<file path="src/rtl/fetch_pkg.sv">
// -----------------------------------------------------------------------------
// fetch_pkg
//   Shared definitions for the instruction-fetch stage.
//   Contents:
//     RESET_PC_DEF  default first fetch address after reset
//     NOP_INST      instruction word shown to DEC when no entry is valid
//     PC_STEP       byte increment between sequential instruction words
//     fetch_entry_t one prefetch queue entry {pc, inst}
//     fetch_state_e RUN (no stale responses owed) / DRAIN (stale responses owed)
//   Optional feature macro used by inst_fetch: FETCH_PERF_EN (not referenced here).
// -----------------------------------------------------------------------------
package fetch_pkg;

  localparam logic [31:0] RESET_PC_DEF = 32'h0000_0000;
  localparam logic [31:0] NOP_INST     = 32'h0000_0000;
  localparam logic [31:0] PC_STEP      = 32'd4;

  typedef struct packed {
    logic [31:0] pc;
    logic [31:0] inst;
  } fetch_entry_t;

  typedef enum logic {
    ST_RUN   = 1'b0,
    ST_DRAIN = 1'b1
  } fetch_state_e;

endpackage

</file>
<file path="src/rtl/inst_fetch_if.sv">
// -----------------------------------------------------------------------------
// inst_fetch_if
//   Instruction-memory bus between the fetch stage and instruction memory.
//   Handshake: a request is issued in a cycle where iMemReq && iMemRdy are
//   both high at the rising clock edge; iMemAddr must be held valid with
//   iMemReq. iMemRValid has no back-pressure: each cycle it is high carries
//   exactly one response word on iMemRData, responses return in request
//   order with latency of at least one cycle.
//   Signals:
//     iMemReq     fetch -> mem   request valid
//     iMemAddr    fetch -> mem   32-bit word-aligned fetch address
//     iMemRdy     mem -> fetch   memory accepts the request this cycle
//     iMemRValid  mem -> fetch   read data valid
//     iMemRData   mem -> fetch   32-bit instruction word
//   Modports: master (fetch side), slave (memory side).
// -----------------------------------------------------------------------------
interface inst_fetch_if;
  logic        iMemReq;
  logic [31:0] iMemAddr;
  logic        iMemRdy;
  logic        iMemRValid;
  logic [31:0] iMemRData;

  modport master (
    output iMemReq, iMemAddr,
    input  iMemRdy, iMemRValid, iMemRData
  );

  modport slave (
    input  iMemReq, iMemAddr,
    output iMemRdy, iMemRValid, iMemRData
  );
endinterface

</file>
<file path="src/rtl/fetch_queue.sv">
// -----------------------------------------------------------------------------
// fetch_queue
//   Synchronous FIFO of DEPTH fetch_entry_t entries (64 bits each).
//   No bypass: a word pushed into an empty queue appears on head next cycle.
//   Flush empties the queue and takes priority over push/pop.
//   Ports:
//     clk, rstn   clock, synchronous active-low reset
//     push        write push_data at the tail
//     push_data   entry to write
//     pop         drop the head entry
//     flush       discard all entries
//     head        current head entry (undefined content when empty)
//     count       number of stored entries (0..DEPTH)
//     empty, full status flags
// -----------------------------------------------------------------------------
module fetch_queue
  import fetch_pkg::*;
#(
  parameter int DEPTH = 4
) (
  input  logic                       clk,
  input  logic                       rstn,
  input  logic                       push,
  input  fetch_entry_t               push_data,
  input  logic                       pop,
  input  logic                       flush,
  output fetch_entry_t               head,
  output logic [$clog2(DEPTH):0]     count,
  output logic                       empty,
  output logic                       full
);
  localparam int AW = $clog2(DEPTH);
  localparam int CW = AW + 1;

  fetch_entry_t    mem_q [DEPTH];
  logic [AW-1:0]   wr_ptr_q, wr_ptr_d;
  logic [AW-1:0]   rd_ptr_q, rd_ptr_d;
  logic [CW-1:0]   count_q, count_d;

  always_comb begin
    wr_ptr_d = wr_ptr_q;
    rd_ptr_d = rd_ptr_q;
    count_d  = count_q;
    if (flush) begin
      wr_ptr_d = '0;
      rd_ptr_d = '0;
      count_d  = '0;
    end else begin
      // Pointers are AW bits wide, so they wrap naturally at DEPTH.
      if (push) wr_ptr_d = wr_ptr_q + AW'(1);
      if (pop)  rd_ptr_d = rd_ptr_q + AW'(1);
      count_d = count_q + CW'(push) - CW'(pop);
    end
  end

  always_ff @(posedge clk) begin
    if (!rstn) begin
      wr_ptr_q <= '0;
      rd_ptr_q <= '0;
      count_q  <= '0;
    end else begin
      wr_ptr_q <= wr_ptr_d;
      rd_ptr_q <= rd_ptr_d;
      count_q  <= count_d;
    end
  end

  // Storage needs no reset: count gates every read.
  always_ff @(posedge clk) begin
    if (push && !flush) mem_q[wr_ptr_q] <= push_data;
  end

  assign head  = mem_q[rd_ptr_q];
  assign count = count_q;
  assign empty = (count_q == '0);
  assign full  = (count_q == CW'(DEPTH));

endmodule

</file>
<file path="src/rtl/inst_fetch.sv">
// -----------------------------------------------------------------------------
// inst_fetch
//   Instruction-fetch stage: owns the fetch PC, issues in-order requests to
//   instruction memory, buffers returned words with their PCs in a prefetch
//   queue and presents {PC, inst} to DEC. Honours DEC pause and redirects on a
//   taken branch/jump, discarding wrong-path responses still in flight.
//   Parameters: DEPTH (queue entries = max in-flight, power of 2, >=2),
//               RESET_PC (first fetch address).
//   Ports:
//     clk, rstn        clock, synchronous active-low reset
//     i_FET_pause      DEC stall; head does not advance
//     i_FET_redirect   taken branch/jump; highest priority
//     i_FET_target     redirect target PC
//     mem              inst_fetch_if.master instruction-memory bus
//     o_FET_PC/inst    head entry to DEC, 0/NOP when not valid
//     o_FET_valid      head entry valid
//     o_FET_state      RUN/DRAIN state for observation
//   Optional build macro FETCH_PERF_EN adds o_FET_bubbleCnt (cycles with
//   !valid && !pause) and o_FET_flushCnt (redirects), 32-bit wrapping.
// -----------------------------------------------------------------------------
module inst_fetch
  import fetch_pkg::*;
#(
  parameter int          DEPTH    = 4,
  parameter logic [31:0] RESET_PC = RESET_PC_DEF
) (
  input  logic               clk,
  input  logic               rstn,
  input  logic               i_FET_pause,
  input  logic               i_FET_redirect,
  input  logic [31:0]        i_FET_target,
  inst_fetch_if.master       mem,
  output logic [31:0]        o_FET_PC,
  output logic [31:0]        o_FET_inst,
  output logic               o_FET_valid,
`ifdef FETCH_PERF_EN
  output logic [31:0]        o_FET_bubbleCnt,
  output logic [31:0]        o_FET_flushCnt,
`endif
  output fetch_state_e       o_FET_state
);
  localparam int CW = $clog2(DEPTH) + 1;

  logic [31:0]   fetch_pc_q, fetch_pc_d;
  logic [31:0]   resp_pc_q, resp_pc_d;
  logic [CW-1:0] inflight_q, inflight_d;
  logic [CW-1:0] drop_q, drop_d;
  fetch_state_e  state_q, state_d;

  fetch_entry_t  q_head;
  logic [CW-1:0] q_count;
  logic          q_empty, q_full;
  logic          push, pop, issue, rvalid, stale, head_valid;
  logic [CW:0]   used;

  // Credit rule: requests in flight plus buffered words never exceed DEPTH,
  // so every response always has a queue slot.
  assign used         = (CW+1)'(inflight_q) + (CW+1)'(q_count);
  assign mem.iMemReq  = rstn && !i_FET_redirect && (used < (CW+1)'(DEPTH));
  assign mem.iMemAddr = fetch_pc_q;

  assign rvalid     = mem.iMemRValid;
  assign issue      = mem.iMemReq && mem.iMemRdy;
  assign stale      = (drop_q != '0);
  assign head_valid = rstn && !q_empty;
  assign push       = rvalid && !stale && !i_FET_redirect;
  assign pop        = head_valid && !i_FET_pause && !i_FET_redirect;

  fetch_queue #(.DEPTH(DEPTH)) u_queue (
    .clk       (clk),
    .rstn      (rstn),
    .push      (push),
    .push_data ('{pc: resp_pc_q, inst: mem.iMemRData}),
    .pop       (pop),
    .flush     (i_FET_redirect),
    .head      (q_head),
    .count     (q_count),
    .empty     (q_empty),
    .full      (q_full)
  );

  always_comb begin
    fetch_pc_d = fetch_pc_q;
    resp_pc_d  = resp_pc_q;
    inflight_d = inflight_q;
    drop_d     = drop_q;
    if (i_FET_redirect) begin
      // Every request still outstanding after this cycle is wrong-path.
      fetch_pc_d = i_FET_target;
      resp_pc_d  = i_FET_target;
      inflight_d = inflight_q - CW'(rvalid);
      drop_d     = inflight_q - CW'(rvalid);
    end else begin
      if (issue) fetch_pc_d = fetch_pc_q + PC_STEP;
      inflight_d = inflight_q + CW'(issue) - CW'(rvalid);
      if (rvalid) begin
        if (stale) drop_d    = drop_q - CW'(1);
        else       resp_pc_d = resp_pc_q + PC_STEP;
      end
    end
    state_d = (drop_d != '0) ? ST_DRAIN : ST_RUN;
  end

  always_ff @(posedge clk) begin
    if (!rstn) begin
      fetch_pc_q <= RESET_PC;
      resp_pc_q  <= RESET_PC;
      inflight_q <= '0;
      drop_q     <= '0;
      state_q    <= ST_RUN;
    end else begin
      fetch_pc_q <= fetch_pc_d;
      resp_pc_q  <= resp_pc_d;
      inflight_q <= inflight_d;
      drop_q     <= drop_d;
      state_q    <= state_d;
    end
  end

  assign o_FET_valid = head_valid;
  assign o_FET_PC    = head_valid ? q_head.pc   : 32'h0;
  assign o_FET_inst  = head_valid ? q_head.inst : NOP_INST;
  assign o_FET_state = state_q;

  a_no_overflow: assert property (@(posedge clk) disable iff (!rstn)
    !(push && !pop && q_full));

`ifdef FETCH_PERF_EN
  logic [31:0] bubble_cnt_q, bubble_cnt_d;
  logic [31:0] flush_cnt_q, flush_cnt_d;

  always_comb begin
    bubble_cnt_d = bubble_cnt_q + 32'(!head_valid && !i_FET_pause);
    flush_cnt_d  = flush_cnt_q + 32'(i_FET_redirect);
  end

  always_ff @(posedge clk) begin
    if (!rstn) begin
      bubble_cnt_q <= '0;
      flush_cnt_q  <= '0;
    end else begin
      bubble_cnt_q <= bubble_cnt_d;
      flush_cnt_q  <= flush_cnt_d;
    end
  end

  assign o_FET_bubbleCnt = bubble_cnt_q;
  assign o_FET_flushCnt  = flush_cnt_q;
`endif

endmodule

</file>
<file path="src/flat_wrapper.sv">
// flat-port wrapper written by rule: the top's interface ports become plain ports
module inst_fetch_flat import fetch_pkg::*;
#(
  parameter int          DEPTH    = 4,
  parameter logic [31:0] RESET_PC = RESET_PC_DEF
)
  (clk, rstn, i_FET_pause, i_FET_redirect, i_FET_target, o_FET_PC, o_FET_inst, o_FET_valid, o_FET_state, mem_iMemReq, mem_iMemAddr, mem_iMemRdy, mem_iMemRValid, mem_iMemRData);
  inst_fetch_if mem_i ();
  input  logic clk;
  input  logic rstn;
  input  logic i_FET_pause;
  input  logic i_FET_redirect;
  input  logic [31:0] i_FET_target;
  output logic [31:0] o_FET_PC;
  output logic [31:0] o_FET_inst;
  output logic o_FET_valid;
  output fetch_state_e o_FET_state;
  output wire logic [$bits(mem_i.iMemReq)-1:0] mem_iMemReq;
  output wire logic [$bits(mem_i.iMemAddr)-1:0] mem_iMemAddr;
  input wire logic [$bits(mem_i.iMemRdy)-1:0] mem_iMemRdy;
  input wire logic [$bits(mem_i.iMemRValid)-1:0] mem_iMemRValid;
  input wire logic [$bits(mem_i.iMemRData)-1:0] mem_iMemRData;
  assign mem_iMemReq = mem_i.iMemReq;
  assign mem_iMemAddr = mem_i.iMemAddr;
  assign mem_i.iMemRdy = mem_iMemRdy;
  assign mem_i.iMemRValid = mem_iMemRValid;
  assign mem_i.iMemRData = mem_iMemRData;
  inst_fetch #(.DEPTH(DEPTH), .RESET_PC(RESET_PC)) u_core (.clk(clk), .rstn(rstn), .i_FET_pause(i_FET_pause), .i_FET_redirect(i_FET_redirect), .i_FET_target(i_FET_target), .mem(mem_i), .o_FET_PC(o_FET_PC), .o_FET_inst(o_FET_inst), .o_FET_valid(o_FET_valid), .o_FET_state(o_FET_state));
endmodule
</file>
<file path="config.mk">
export PLATFORM = asap7
export DESIGN_NAME = inst_fetch_flat
export DESIGN_NICKNAME = d
export VERILOG_FILES = /design/src/rtl/fetch_pkg.sv /design/src/rtl/inst_fetch_if.sv /design/src/rtl/fetch_queue.sv /design/src/rtl/inst_fetch.sv /design/src/flat_wrapper.sv
export SDC_FILE = /design/constraint.sdc
export NUM_CORES = 1
export LEC_CHECK = 0
export ABC_AREA = 1
export BUFFER_PORTS_ARGS = -buffer_cell BUFx3_ASAP7_75t_R
export CAP_MARGIN = 20
export CORE_MARGIN = 2
export CORE_UTILIZATION = 40
export CORNER = WC
export CTS_BUF_LIST = BUFx4_ASAP7_75t_R BUFx8_ASAP7_75t_R
export DETAILED_ROUTE_END_ITERATION = 8
export SLEW_MARGIN = 20
export SYNTH_ARGS = -nofsm -noshare
export SYNTH_HDL_FRONTEND = slang
export SYNTH_SLANG_ARGS = --single-unit
export TNS_END_PERCENT = 100
</file>
<file path="constraint.sdc">
# times in ps, capacitances in fF
create_clock -name clk -period 1026 [get_ports clk]
set_clock_uncertainty 15 [all_clocks]
set_input_delay 51.3 -clock clk [delete_from_list [all_inputs] [get_ports clk]]
set_output_delay 51.3 -clock clk [all_outputs]
set_load 3 [all_outputs]
</file>
# ---- Word-level counts from Yosys, hierarchy flattened
# Memories as Yosys holds them, arrays and structs flattened. A register that Yosys moved wholly into a read port is not among the register bits.
# Cells that the tools add are included.
dict set report totals {
  register_bits 78
  mem_bits_rw 256
  inputBits 70
  output_inout_bits 99
  wordCells 59
  memories 1
}
dict set report classes {
  n_addsub 11
  n_lt_le_gt_ge 1
  eq_ne 1
  muxes 16
  bitwise 1
  reduce_logical 20
}
# name words word_bits rd rd_ports_with_merged_regs write_ports line
set memory_table {}
lappend memory_table {u_core.u_queue.mem_q 4 64 1 1 1 fetch_queue.sv:35} ;# fetch_entry_t mem_q [DEPTH];
# op count
set op_table {}
lappend op_table {{32-bit 2-to-1 mux} 7}
lappend op_table {{32-bit by 3-bit adder with 32-bit output, second input constant} 2}
lappend op_table {{3-bit 2-to-1 mux} 4}
lappend op_table {{1-bit logical AND} 9}
lappend op_table {{3-bit by 1-bit subtractor with 3-bit output} 3}
lappend op_table {{3-bit by 1-bit adder with 3-bit output} 2}
lappend op_table {{3-bit nonzero test} 2}
lappend op_table {{2-bit by 1-bit adder with 2-bit output, second input constant} 2}
lappend op_table {{3-bit by 3-bit adder with 4-bit output} 1}
lappend op_table {{1-bit zero test} 4}
lappend op_table {{4-bit by 3-bit less-than comparator with 1-bit output, second input constant} 1}
lappend op_table {{2-bit 2-to-1 mux} 2}
lappend op_table {{2-bit nonzero test} 2}
lappend op_table {{3-bit zero test} 1}
lappend op_table {{1-bit 2-to-1 mux} 3}
lappend op_table {{3-bit by 1-bit subtractor with 3-bit output, second input constant} 1}
lappend op_table {{2-bit != test, second input constant} 1}
lappend op_table {{2-bit AND reduction} 1}
lappend op_table {{2-bit OR reduction} 1}
lappend op_table {{1-bit NOT} 1}

# ---- Longest topological paths before layout
# Gate-level depths: netlist of run 1.
dict set report depth {
  word_depth 7
  ltp_mapped 10
  ltp_nobuf 10
}

# ---- Modules after synthesis
# A second synthesis of run 1 with hierarchy kept.
dict set report unflattened {
  hier_cells 2463
  area_unflattened_um2 291.498
}
# module instances cells_per_inst area_each_um2 seq_area_each_um2
set modules_own_cells {}
lappend modules_own_cells {fetch_queue 1 1680 205.388 77.274}
lappend modules_own_cells {inst_fetch 1 783 86.109 20.120}

# ---- Worst setup path before layout of run 1
# OpenSTA, ideal clock, no wires.
dict set report synth_timing {
  path_type {flip-flop to flip-flop}
  start {register u_core.drop_q[0]}
  end {register u_core.u_queue.count_q[1] (netlist: u_core.u_queue.count[1])}
  setup_ps 29.9
  arrival_ps 432.5
  required_ps 981.1
  slack_ps 548.5
  path_stages_with_launch 9
  path_buffers 1
  period_less_slack_ps 477.5
  path_cell_list {DFFHQNx1 AND2x4 NAND3x1 NOR2x2 BUFx2 INVx1 NAND2x1 FAx1 NOR2x1}
}
dict set report synth_via {
  elab_chain_cells 6
}
# item line
set synth_lines {}
lappend synth_lines {{start, declared} inst_fetch.sv:47} ;# logic [CW-1:0] drop_q, drop_d;
lappend synth_lines {{start signal, assigned} inst_fetch.sv:115} ;# drop_q <= drop_d;
lappend synth_lines {{3-bit nonzero test} inst_fetch.sv:64} ;# assign stale = (drop_q != '0);
lappend synth_lines {{1-bit zero test} inst_fetch.sv:66} ;# assign push = rvalid && !stale && !i_FET_redirect;
lappend synth_lines {{1-bit logical AND (2 in series)} inst_fetch.sv:66}
lappend synth_lines {{3-bit by 1-bit adder with 3-bit output} fetch_queue.sv:52} ;# count_d = count_q + CW'(push) - CW'(pop);
lappend synth_lines {{3-bit by 1-bit subtractor with 3-bit output} fetch_queue.sv:52}
lappend synth_lines {{end signal, assigned} fetch_queue.sv:64} ;# count_q <= count_d;
lappend synth_lines {{end, declared} fetch_queue.sv:38} ;# logic [CW-1:0] count_q, count_d;
# Every way passes these cells.
# A chain may end at the register's enable or synchronous reset.

==> run summary, run 1 <==
Worst reg2reg endpoint - u_core.u_queue.mem_q[2][14]
Register area share after synthesis - 40.7%
Vias - 17100
Synth warnings - 1
Min Hold Slack - 5.19 ps
Final worst setup slack - 288 ps
Syn_area_per_cell - 0.126 um2
Starting Density - 40.4%
# DRC - 0
CTS tree - built
Postcts setup bufs - 0
RSZ-0062 raised after global routing - no
Total CTS buffers - 45
Gr ovfl total - 0
Pin count of the biggest net entering global routing - 94
Hold Startpoint - i_FET_target[25]
Critical Path Start Type - flop
Synth Instances - 1902
Root buffer cell - BUFx8
Pwr Density - 3100 nW/um2
Final Max Tran Viols - 0
Yosys cell types - 32
Worst r2r src - u_core.drop_q[0]
Worst Hold Endpoint - u_core.resp_pc_q[25]
GRT Total Usage - 7.99%
Max Clock Freq - 1.36 GHz
Crit-path most repeated cell - AO21x1
CP max stage delay - 172 ps
Post-CTS sizing - 0
Seq cells post-synth - 334
Status - finished clean
Max-cap violations - 0
Reg clk slew, reported paths - 22 ps
First-pass GRT wire length - 8460 um
Synth Net Count - 1974
Layout cell share with drive strength beyond 1 - 26.5%
Syn Std Cell Area - 240 um2
Antenna cells - 0
Power consumption - 860 uW
CTS Buffer Depth - 3
Vias in the first global route - 16100
Setup Viol. Count Final - 0
Initial DRT Pass Iterations - 4
Post-CTS Hold Fix Bufs - 154
Post-Place Worst Slack - 322 ps
Drt total wl - 5460 um
Starting DRC count in detailed routing - 295
CORE AREA - 593 um2
Drt wl/cell - 2.29 um
Die Footprint - 811 um2
Worst slew pin tran - 245 ps
Critical Path RT - 960 ps
Hold depth - 5
Latest clock arrival within the worst-skew pair - 122 ps
Crit share post-route - 71.9%
CP Cell Sequence - INVx4, BUFx16f, BUFx6f, AO21x1, AO21x1, AOI21x1, BUFx3
Reg2reg path depth - 9
Dpl cells - 2139
H-tree depth - 2
Fin crit period - 738 ps
Cell area after placement - 251 um2
Die X - 28.5 um
CP Capture Type - primary output
Die H - 28.5 um
Top Ports - 169
Setup slack, reg-to-reg - 399 ps
Setup_tns - 0 ps
VDD IR max - 0.000865 V
Cell Rows - 90
Fin area - 277 um2
Crit-path slowest cell - DFFHQNx3
PortBufs - 168
# nets final - 2244
Arr. time, crit path - 671 ps
Hold Fails Final Rpt - 0
Routed vias/inst - 7.14
Final Core Density - 46.7%
Rel. slew slack - 23.5%
CTS Sinks - 334
Crit Path Class - reg -> out
Routed Antenna Nets - 0
Worst Hold Class - in -> reg
Static Leak - 3620 nW
Final cell count without fillers - 2388
DP Wirelength - 3590 um
CP max FO - 45
Area growth syn-to-layout - 15.6%
GP Congestion - 0.548
[report_power, final]
part	total, mW	switching (mW)	internal (mW)	leakage (nW)
clock network	0.281	0.112	0.169	222
registers	0.413	0.0320	0.380	1040
logic	0.165	0.0691	0.0934	2360
total	0.860	0.213	0.643	3620
[synth_stat cells, drive strengths merged]
library cell / instances / area share [%]
NOR3: 6 / 0.40
NOR2: 330 / 12
AO221: 1 / 0.061
OA21: 60 / 2.6
AO21: 540 / 20
OR4: 2 / 0.085
OR3: 15 / 0.55
FA: 2 / 0.17
AND3: 29 / 1.1
OR2: 2 / 0.073
AND4: 6 / 0.26
OA211: 1 / 0.049
AND2: 56 / 2.1
MAJ: 1 / 0.055
AO32: 1 / 0.049
XNOR2: 1 / 0.067
OAI21: 26 / 1.3
DFFHQN: 334 / 41
NAND2: 86 / 3.2
NAND3: 23 / 1.6
XOR2: 14 / 0.94
INV: 98 / 1.8
BUF: 131 / 4.5
AOI21: 137 / 6.7
[cells in the final DEF, fill, tap and decap left out, drive strengths merged]
cell type    n
AND3        29
DFFHQN     334
NAND3       23
AO32         1
NAND2       86
AO221        1
AOI21      137
OR3         15
BUF        428
MAJ          1
OAI21       26
NOR2       330
OA21        60
INV        107
AO21       540
FA           2
OR4          2
XOR2        14
OR2          2
OA211        1
XNOR2        1
AND2        56
NOR3         6
AND4         6
[how the worst max path moves through the flow]
| stage | end | slack, ps |
|---|---|---|
| floorplan | u_core.u_queue.count[1] | 549 |
| detailed placement | o_FET_inst[10] | 322 |
| finish | o_FET_PC[13] | 288 |
| global placement | o_FET_inst[5] | 336 |
| CTS | o_FET_PC[15] | 216 |
| global route | o_FET_PC[12] | 258 |
[registers in the layout (all words and copies together), names as in the netlist, named ones only]
signal                   count
u_core.o_FET_state           1
u_core.drop_q                3
u_core.u_queue.wr_ptr_q      2
u_core.inflight_q            3
u_core.u_queue.mem_q       256
u_core.u_queue.rd_ptr_q      2
u_core.mem.iMemAddr         31
u_core.u_queue.count         3
u_core.resp_pc_q            31
[cell families (layout without fill, tap and decap cells)]
group | count (synthesis) | after routing | synth area share [%]
AOI/OAI and AO/OA | 766 | 766 | 30.4
xor gates and xnor gates | 15 | 15 | 1.00
adders and majority gates | 3 | 3 | 0.225
buffers and inverters | 229 | 535 | 6.35
DFF | 334 | 334 | 40.7
and+or+nand+nor | 555 | 555 | 21.4
[critical path, delay by kind of cell (launching register included)]
family | cells | cell delay, ps
AO/OA/AOI/OAI | 3 | 110
buffers and inverters | 4 | 241
flip-flops | 1 | 172
[layer usage]
layer,GRT usage [%],routed length (um)
M4,2.59,485
M3,15.9,2540
M2,18.6,2270
M7,0,0
M6,0,0
M5,1.70,156
[final cells by class]
cell class / instances / area, um2
Clock inverter: 9 / 0.656
Multi-Input combinational cell: 1339 / 127
Timing Repair Buffer: 354 / 30.5
Clock buffer: 74 / 11.6
Fill cell: 2932 / 316
Inverter: 98 / 4.45
Sequential cell: 334 / 97.5
Tap cell: 180 / 5.25
(Power assumes the default switching activity.)
==> run 2, diff against run 1 <==
- clock period: 1026 -> 600 ps (I/O delays scaled with it)
==> run summary, run 2 (same netlist as run 1, synthesis figures left out) <==
Status - finished clean (unchanged)
Switching power - 362 uW (was 213 uW)
Cell Rows - 90 (unchanged)
Critical Path RT - 555 ps (was 960 ps)
M2 WL - 2270 um (about the same)
Worst slew pin tran - 232 ps (was 245 ps)
Min Hold Slack - 8.52 ps (was 5.19 ps)
Post-Place Worst Slack - 76.1 ps (was 322 ps)
Final Core Density - 47.5% (was 46.7%)
Most common cell after layout, fill and taps aside - AO21x1 (unchanged)
Hold Fails Final Rpt - 0 (unchanged)
Gate power share - 20.0% (was 19.2%)
Reg area - 97.5 um2 (unchanged)
CTS Sinks - 334 (unchanged)
Setup_tns - 0 ps (unchanged)
Area growth syn-to-layout - 17.7% (was 15.6%)
# DRC - 0 (unchanged)
Drt wl/cell - 2.27 um (was 2.29 um)
Max Clock Freq - 1.73 GHz
Sequential cell fraction of total power - 48.0% (was 48.1%)
GP Congestion - 0.550 (was 0.548)
Vias - 17500 (was 17100)
Final cell count without fillers - 2461 (was 2388)
First-pass GRT wire length - 8670 um (was 8460 um)
Setup Viol. Count Final - 0 (unchanged)
DR WL M3 - 2690 um (was 2540 um)
DP Wirelength - 3650 um (was 3590 um)
# nets final - 2322 (was 2244)
Total CTS buffers - 44 (was 45)
Die X - 28.5 um (unchanged)
VDD IR max - 0.00171 V (was 0.000865 V)
Fin crit period - 577 ps
Pwr Density - 5210 nW/um2 (was 3100 nW/um2)
CORE AREA - 593 um2 (unchanged)
Static Leak - 3660 nW (was 3620 nW)
Layout cell share with drive strength beyond 1 - 28.9% (was 26.5%)
Switching Fraction - 24.6% (was 24.8%)
Clock share of power - 32.0% (was 32.7%)
Top Ports - 169 (unchanged)
Latest clock arrival within the worst-skew pair - 123 ps (was 122 ps)
CTS tree - built (unchanged)
Final Max Tran Viols - 0 (unchanged)
Initial DRT Pass Iterations - 4 (unchanged)
Fill count - 3033 (was 2932)
Rel. slew slack - 27.5% (was 23.5%)
Commonest cells after routing, fill and taps aside - AO21x1 (540), DFFHQNx1 (332), NOR2x1 (325) (was AO21x1 (540), DFFHQNx1 (332), NOR2x1 (326))
Arr. time, crit path - 532 ps (was 671 ps)
Die Footprint - 811 um2 (unchanged)
Max-cap violations - 0 (unchanged)
Crit share post-route - 96.2%
GRT Total Usage - 8.20% (was 7.99%)
Crit Path Class - reg -> out (unchanged)
CTS Buffer Depth - 3 (unchanged)
CP Capture Type - primary output (unchanged)
Starting Density - 40.4% (unchanged)
Starting DRC count in detailed routing - 391 (was 295)
Routed Antenna Nets - 0 (unchanged)
Critical Path Start Type - flop (unchanged)
RSZ-0062 raised after global routing - no (unchanged)
Pint - 1.10 mW (was 643 uW)
Vias in the first global route - 16400 (was 16100)
Worst Hold Class - in -> reg (unchanged)
Gr ovfl total - 0 (unchanged)
Drt total wl - 5600 um (was 5460 um)
Die H - 28.5 um (unchanged)
Fin area - 282 um2 (was 277 um2)
PortBufs - 168 (unchanged)
Multi-input gate area - 127 um2 (about the same)
CP max FO - 19 (was 45)
H-tree depth - 2 (unchanged)
WL M4 - 479 um (was 485 um)
Max reg flops - 256 (unchanged)
Final worst setup slack - 22.7 ps (was 288 ps)
Antenna cells - 0 (unchanged)
Root buffer cell - BUFx8 (unchanged)
Dpl cells - 2156 (was 2139)
Reg clk slew, reported paths - 22 ps (about the same)
Routed vias/inst - 7.09 (was 7.14)
Biggest register - u_core.u_queue.mem_q (unchanged)
Pin count of the biggest net entering global routing - 87 (was 94)
Power consumption - 1.47 mW (was 860 uW)
Cell area after placement - 253 um2 (was 251 um2)
[run 2: timing repair]
action	4_1_cts	5_1_grt
setup endpoints to repair	33	44
hold endpoints to repair	202	1
cloned	1	0
hold buffers	219	1
resized for setup	6	3
setup buffers	0	3
[run 2: critical path, stage by stage, from the launching register on]
cell and delay (ps):
DFFHQNx3 122, BUFx3 50, BUFx10 45, BUFx10 47, AO21x1 35, AO21x1 36
AOI21x1 23, BUFx3 40
[run 2: power groups by stage]
stage,registers [mW],clock network (mW),logic [mW]
global placement,0.722,0,0.260
detailed placement,0.722,0,0.262
finish,0.706,0.470,0.293
CTS,0.706,0.477,0.293
floorplan,0.716,0,0.230
global route,0.711,0.496,0.309
[run 2: final timing paths]
kind | start | endpoint | slack, ps | cells after the start
hold reg to reg | u_core.mem.iMemAddr[6] | u_core.mem.iMemAddr[6] | 86 | 1
setup / recovery | flop | o_FET_PC[31] | 23 | 7
hold / removal | mem_iMemRData[27] | u_core.u_queue.mem_q[3][27] | 9 | 5
setup reg to reg | u_core.drop_q[0] | u_core.u_queue.mem_q[2][5] | 66 | 9
[run 2: metal layers]
metal / share of wire (%) / global-route usage (%) / vias to the layer above
M1: - / - / 7058
M2: 41 / 18.8 / 9496
M3: 48 / 16.6 / 743
M4: 8.6 / 2.82 / 155
M5: 2.8 / 1.62 / 0
M6: 0 / 0 / 0
M7: 0 / 0 / -
[run 2: area by class of cell]
| class | instances | area share [%] |
|---|---|---|
| multi-input combinational | 1339 | 45.1 |
| sequential | 334 | 34.6 |
| timing repair buffer | 432 | 12.7 |
| clock buffer | 72 | 4.03 |
| tap | 180 | 1.86 |
| inverter | 98 | 1.59 |
| clock inverter | 5 | 0.129 |
| timing repair inverter | 1 | 0.0310 |
==> run 3, diff against run 2 <==
- CORE_UTILIZATION: 40 -> 56
- PLACE_DENSITY: default -> 0.8
==> run summary, run 3 (same netlist as run 1, synthesis figures left out) <==
Crit share post-route - 96.5% (was 96.2%)
Final worst setup slack - 21.1 ps (was 22.7 ps)
CP Capture Type - primary output (unchanged)
Worst slew pin tran - 245 ps (was 232 ps)
Critical Path Start Type - flop (unchanged)
Crit-path most repeated cell - AO21x1
CTS Buffer Depth - 3 (unchanged)
Crit-path slowest cell - DFFHQNx3 (unchanged)
Fin crit period - 579 ps (was 577 ps)
GRT Total Usage - 10.4% (was 8.20%)
Rel. slew slack - 23.5% (was 27.5%)
Hold Startpoint - mem_iMemRData[2] (was mem_iMemRData[27])
Layout cell share with drive strength beyond 1 - 32.2% (was 28.9%)
# nets final - 2434 (was 2322)
Initial DRT Pass Iterations - 4 (unchanged)
First-pass GRT wire length - 8590 um (was 8670 um)
Critical path's top delay family - buffers and inverters (unchanged)
Routed Antenna Nets - 0 (unchanged)
DP Wirelength - 3480 um (was 3650 um)
M2 WL - 2030 um (was 2270 um)
Fill count - 2036 (was 3033)
CP max FO - 13 (was 19)
WL M4 - 611 um (was 479 um)
Starting DRC count in detailed routing - 421 (was 391)
Worst Hold Class - in -> reg (unchanged)
Vias in the first global route - 17000 (was 16400)
Final Max Tran Viols - 0 (unchanged)
Root buffer cell - BUFx4 (was BUFx8)
Static Leak - 3820 nW (was 3660 nW)
Reg2reg path depth - 9 (unchanged)
Total CTS buffers - 41 (was 44)
CORE AREA - 423 um2 (was 593 um2)
Pwr Density - 5000 nW/um2 (was 5210 nW/um2)
# DRC - 0 (unchanged)
Setup Viol. Count Final - 0 (unchanged)
Post-Place Worst Slack - 52.1 ps (was 76.1 ps)
DR WL M3 - 2770 um (was 2690 um)
Reg clk slew, reported paths - 22 ps (about the same)
Status - finished clean (unchanged)
Cell Rows - 76 (was 90)
CTS tree - built (unchanged)
Power consumption - 1.45 mW (was 1.47 mW)
Drt total wl - 5550 um (was 5600 um)
CTS Sinks - 334 (unchanged)
GP Congestion - 0.562 (was 0.550)
CP Buf/Inv Count - 4 (unchanged)
Setup slack, reg-to-reg - 26 ps (was 66 ps)
Arr. time, crit path - 534 ps (was 532 ps)
PortBufs - 168 (unchanged)
Max-cap violations - 0 (unchanged)
Crit Path Class - reg -> out (unchanged)
Worst r2r src - u_core.drop_q[0] (unchanged)
Die Footprint - 609 um2 (was 811 um2)
Max Clock Freq - 1.73 GHz (about the same)
Critical Path RT - 555 ps (about the same)
Gr ovfl total - 0 (unchanged)
Antenna cells - 0 (unchanged)
VDD IR max - 0.00299 V (was 0.00171 V)
Commonest cells after routing, fill and taps aside - AO21x1 (540), BUFx2 (344), DFFHQNx1 (332) (was AO21x1 (540), DFFHQNx1 (332), NOR2x1 (325))
Hold Fails Final Rpt - 0 (unchanged)
Die X - 24.7 um (was 28.5 um)
Worst reg2reg endpoint - u_core.u_queue.mem_q[0][29] (was u_core.u_queue.mem_q[2][5])
Routed vias/inst - 7.26 (was 7.09)
Latest clock arrival within the worst-skew pair - 148 ps (was 123 ps)
Drt wl/cell - 2.18 um (was 2.27 um)
CP Cell Sequence - BUFx6f, BUFx16f, BUFx12f, AO21x1, AO21x1, AOI21x1, BUFx3 (was BUFx3, BUFx10, BUFx10, AO21x1, AO21x1, AOI21x1, BUFx3)
Max reg flops - 256 (unchanged)
Worst Hold Endpoint - u_core.u_queue.mem_q[3][2] (was u_core.u_queue.mem_q[3][27])
CP max stage delay - 122 ps (about the same)
RSZ-0062 raised after global routing - yes (was no)
Vias - 18500 (was 17500)
Cell area after placement - 252 um2 (was 253 um2)
Die H - 24.7 um (was 28.5 um)
Pin count of the biggest net entering global routing - 110 (was 87)
Most common cell after layout, fill and taps aside - AO21x1 (unchanged)
Area growth syn-to-layout - 20.8% (was 17.7%)
Top Ports - 169 (unchanged)
Biggest register - u_core.u_queue.mem_q (unchanged)
Fin area - 289 um2 (was 282 um2)
H-tree depth - 2 (unchanged)
Hold depth - 6 (was 5)
Final Core Density - 68.4% (was 47.5%)
Starting Density - 56.6% (was 40.4%)
==> run 3: cell types whose count changed in the layout (fill, tap and decap cells not counted), moves of 2 or more <==
cell,previous run,this run
BUFx3,172,175
BUFx4,17,24
BUFx12f,0,2
BUFx6f,9,17
BUFx8,55,47
BUFx5,6,4
BUFx2,239,344
==> run 3: stage by stage <==
stage	setup TNS, ps	std cells	hold slack (ps)
after global placement	0	2134	55.5
final	0	2546	10.2
after detailed placement	0	2134	55.6
after CTS	0	2530	0.236
after global routing	-3.61	2546	2.40
after floorplan	0	1902	27.7
==> run 3: power by group <==
part           internal [mW]  switching, mW  total (mW)
clock                  0.259          0.182       0.441
combinational          0.173          0.123       0.298
sequential             0.650         0.0560       0.707
==> run 3: what timing repair did <==
action | CTS | global route
endpoints found under the hold margin | 205 | 3
cloned | 0 | 5
endpoints found under the setup margin | 27 | 57
hold buffers | 321 | 3
pin swaps | 0 | 2
resized for setup | 2 | 12
setup buffers | 0 | 6
==> run 3: final cells by class <==
class                      instances  area (um2)  area share (%)
tap                              152        4.43            1.53
inverter                          98        4.46            1.54
timing repair buffer             548        45.2            15.6
clock inverter                     5       0.321           0.111
sequential                       334        97.5            33.7
multi-input combinational       1339         127            43.9
clock buffer                      70        10.5            3.63
==> run 3: worst min-delay path: stages <==
cell and delay, ps:
BUFx2 23, BUFx2 26, BUFx2 26, BUFx3 25, BUFx2 31, AO21x1 32
==> run 3: worst max-delay path by stage <==
stage	cells past startpoint	end	slack (ps)
2_1_floorplan	8	u_core.u_queue.count[1]	123
6_report	7	o_FET_PC[31]	21
4_1_cts	6	o_FET_inst[29]	1
3_3_place_gp	8	u_core.u_queue.mem_q[0][27]	69
5_1_grt	7	o_FET_PC[17]	-2
3_5_place_dp	8	u_core.u_queue.mem_q[0][33]	52
==> run 3: routing by layer <==
metal | vias up | share of wire (%) | track usage [%]
M1 | 7283 | - | -
M4 | 145 | 11 | 3.04
M5 | 2 | 2.4 | 2.00
M3 | 1120 | 50 | 22.0
M6 | 2 | 0 | 0
M2 | 9920 | 37 | 23.3
M7 | - | 0 | 0
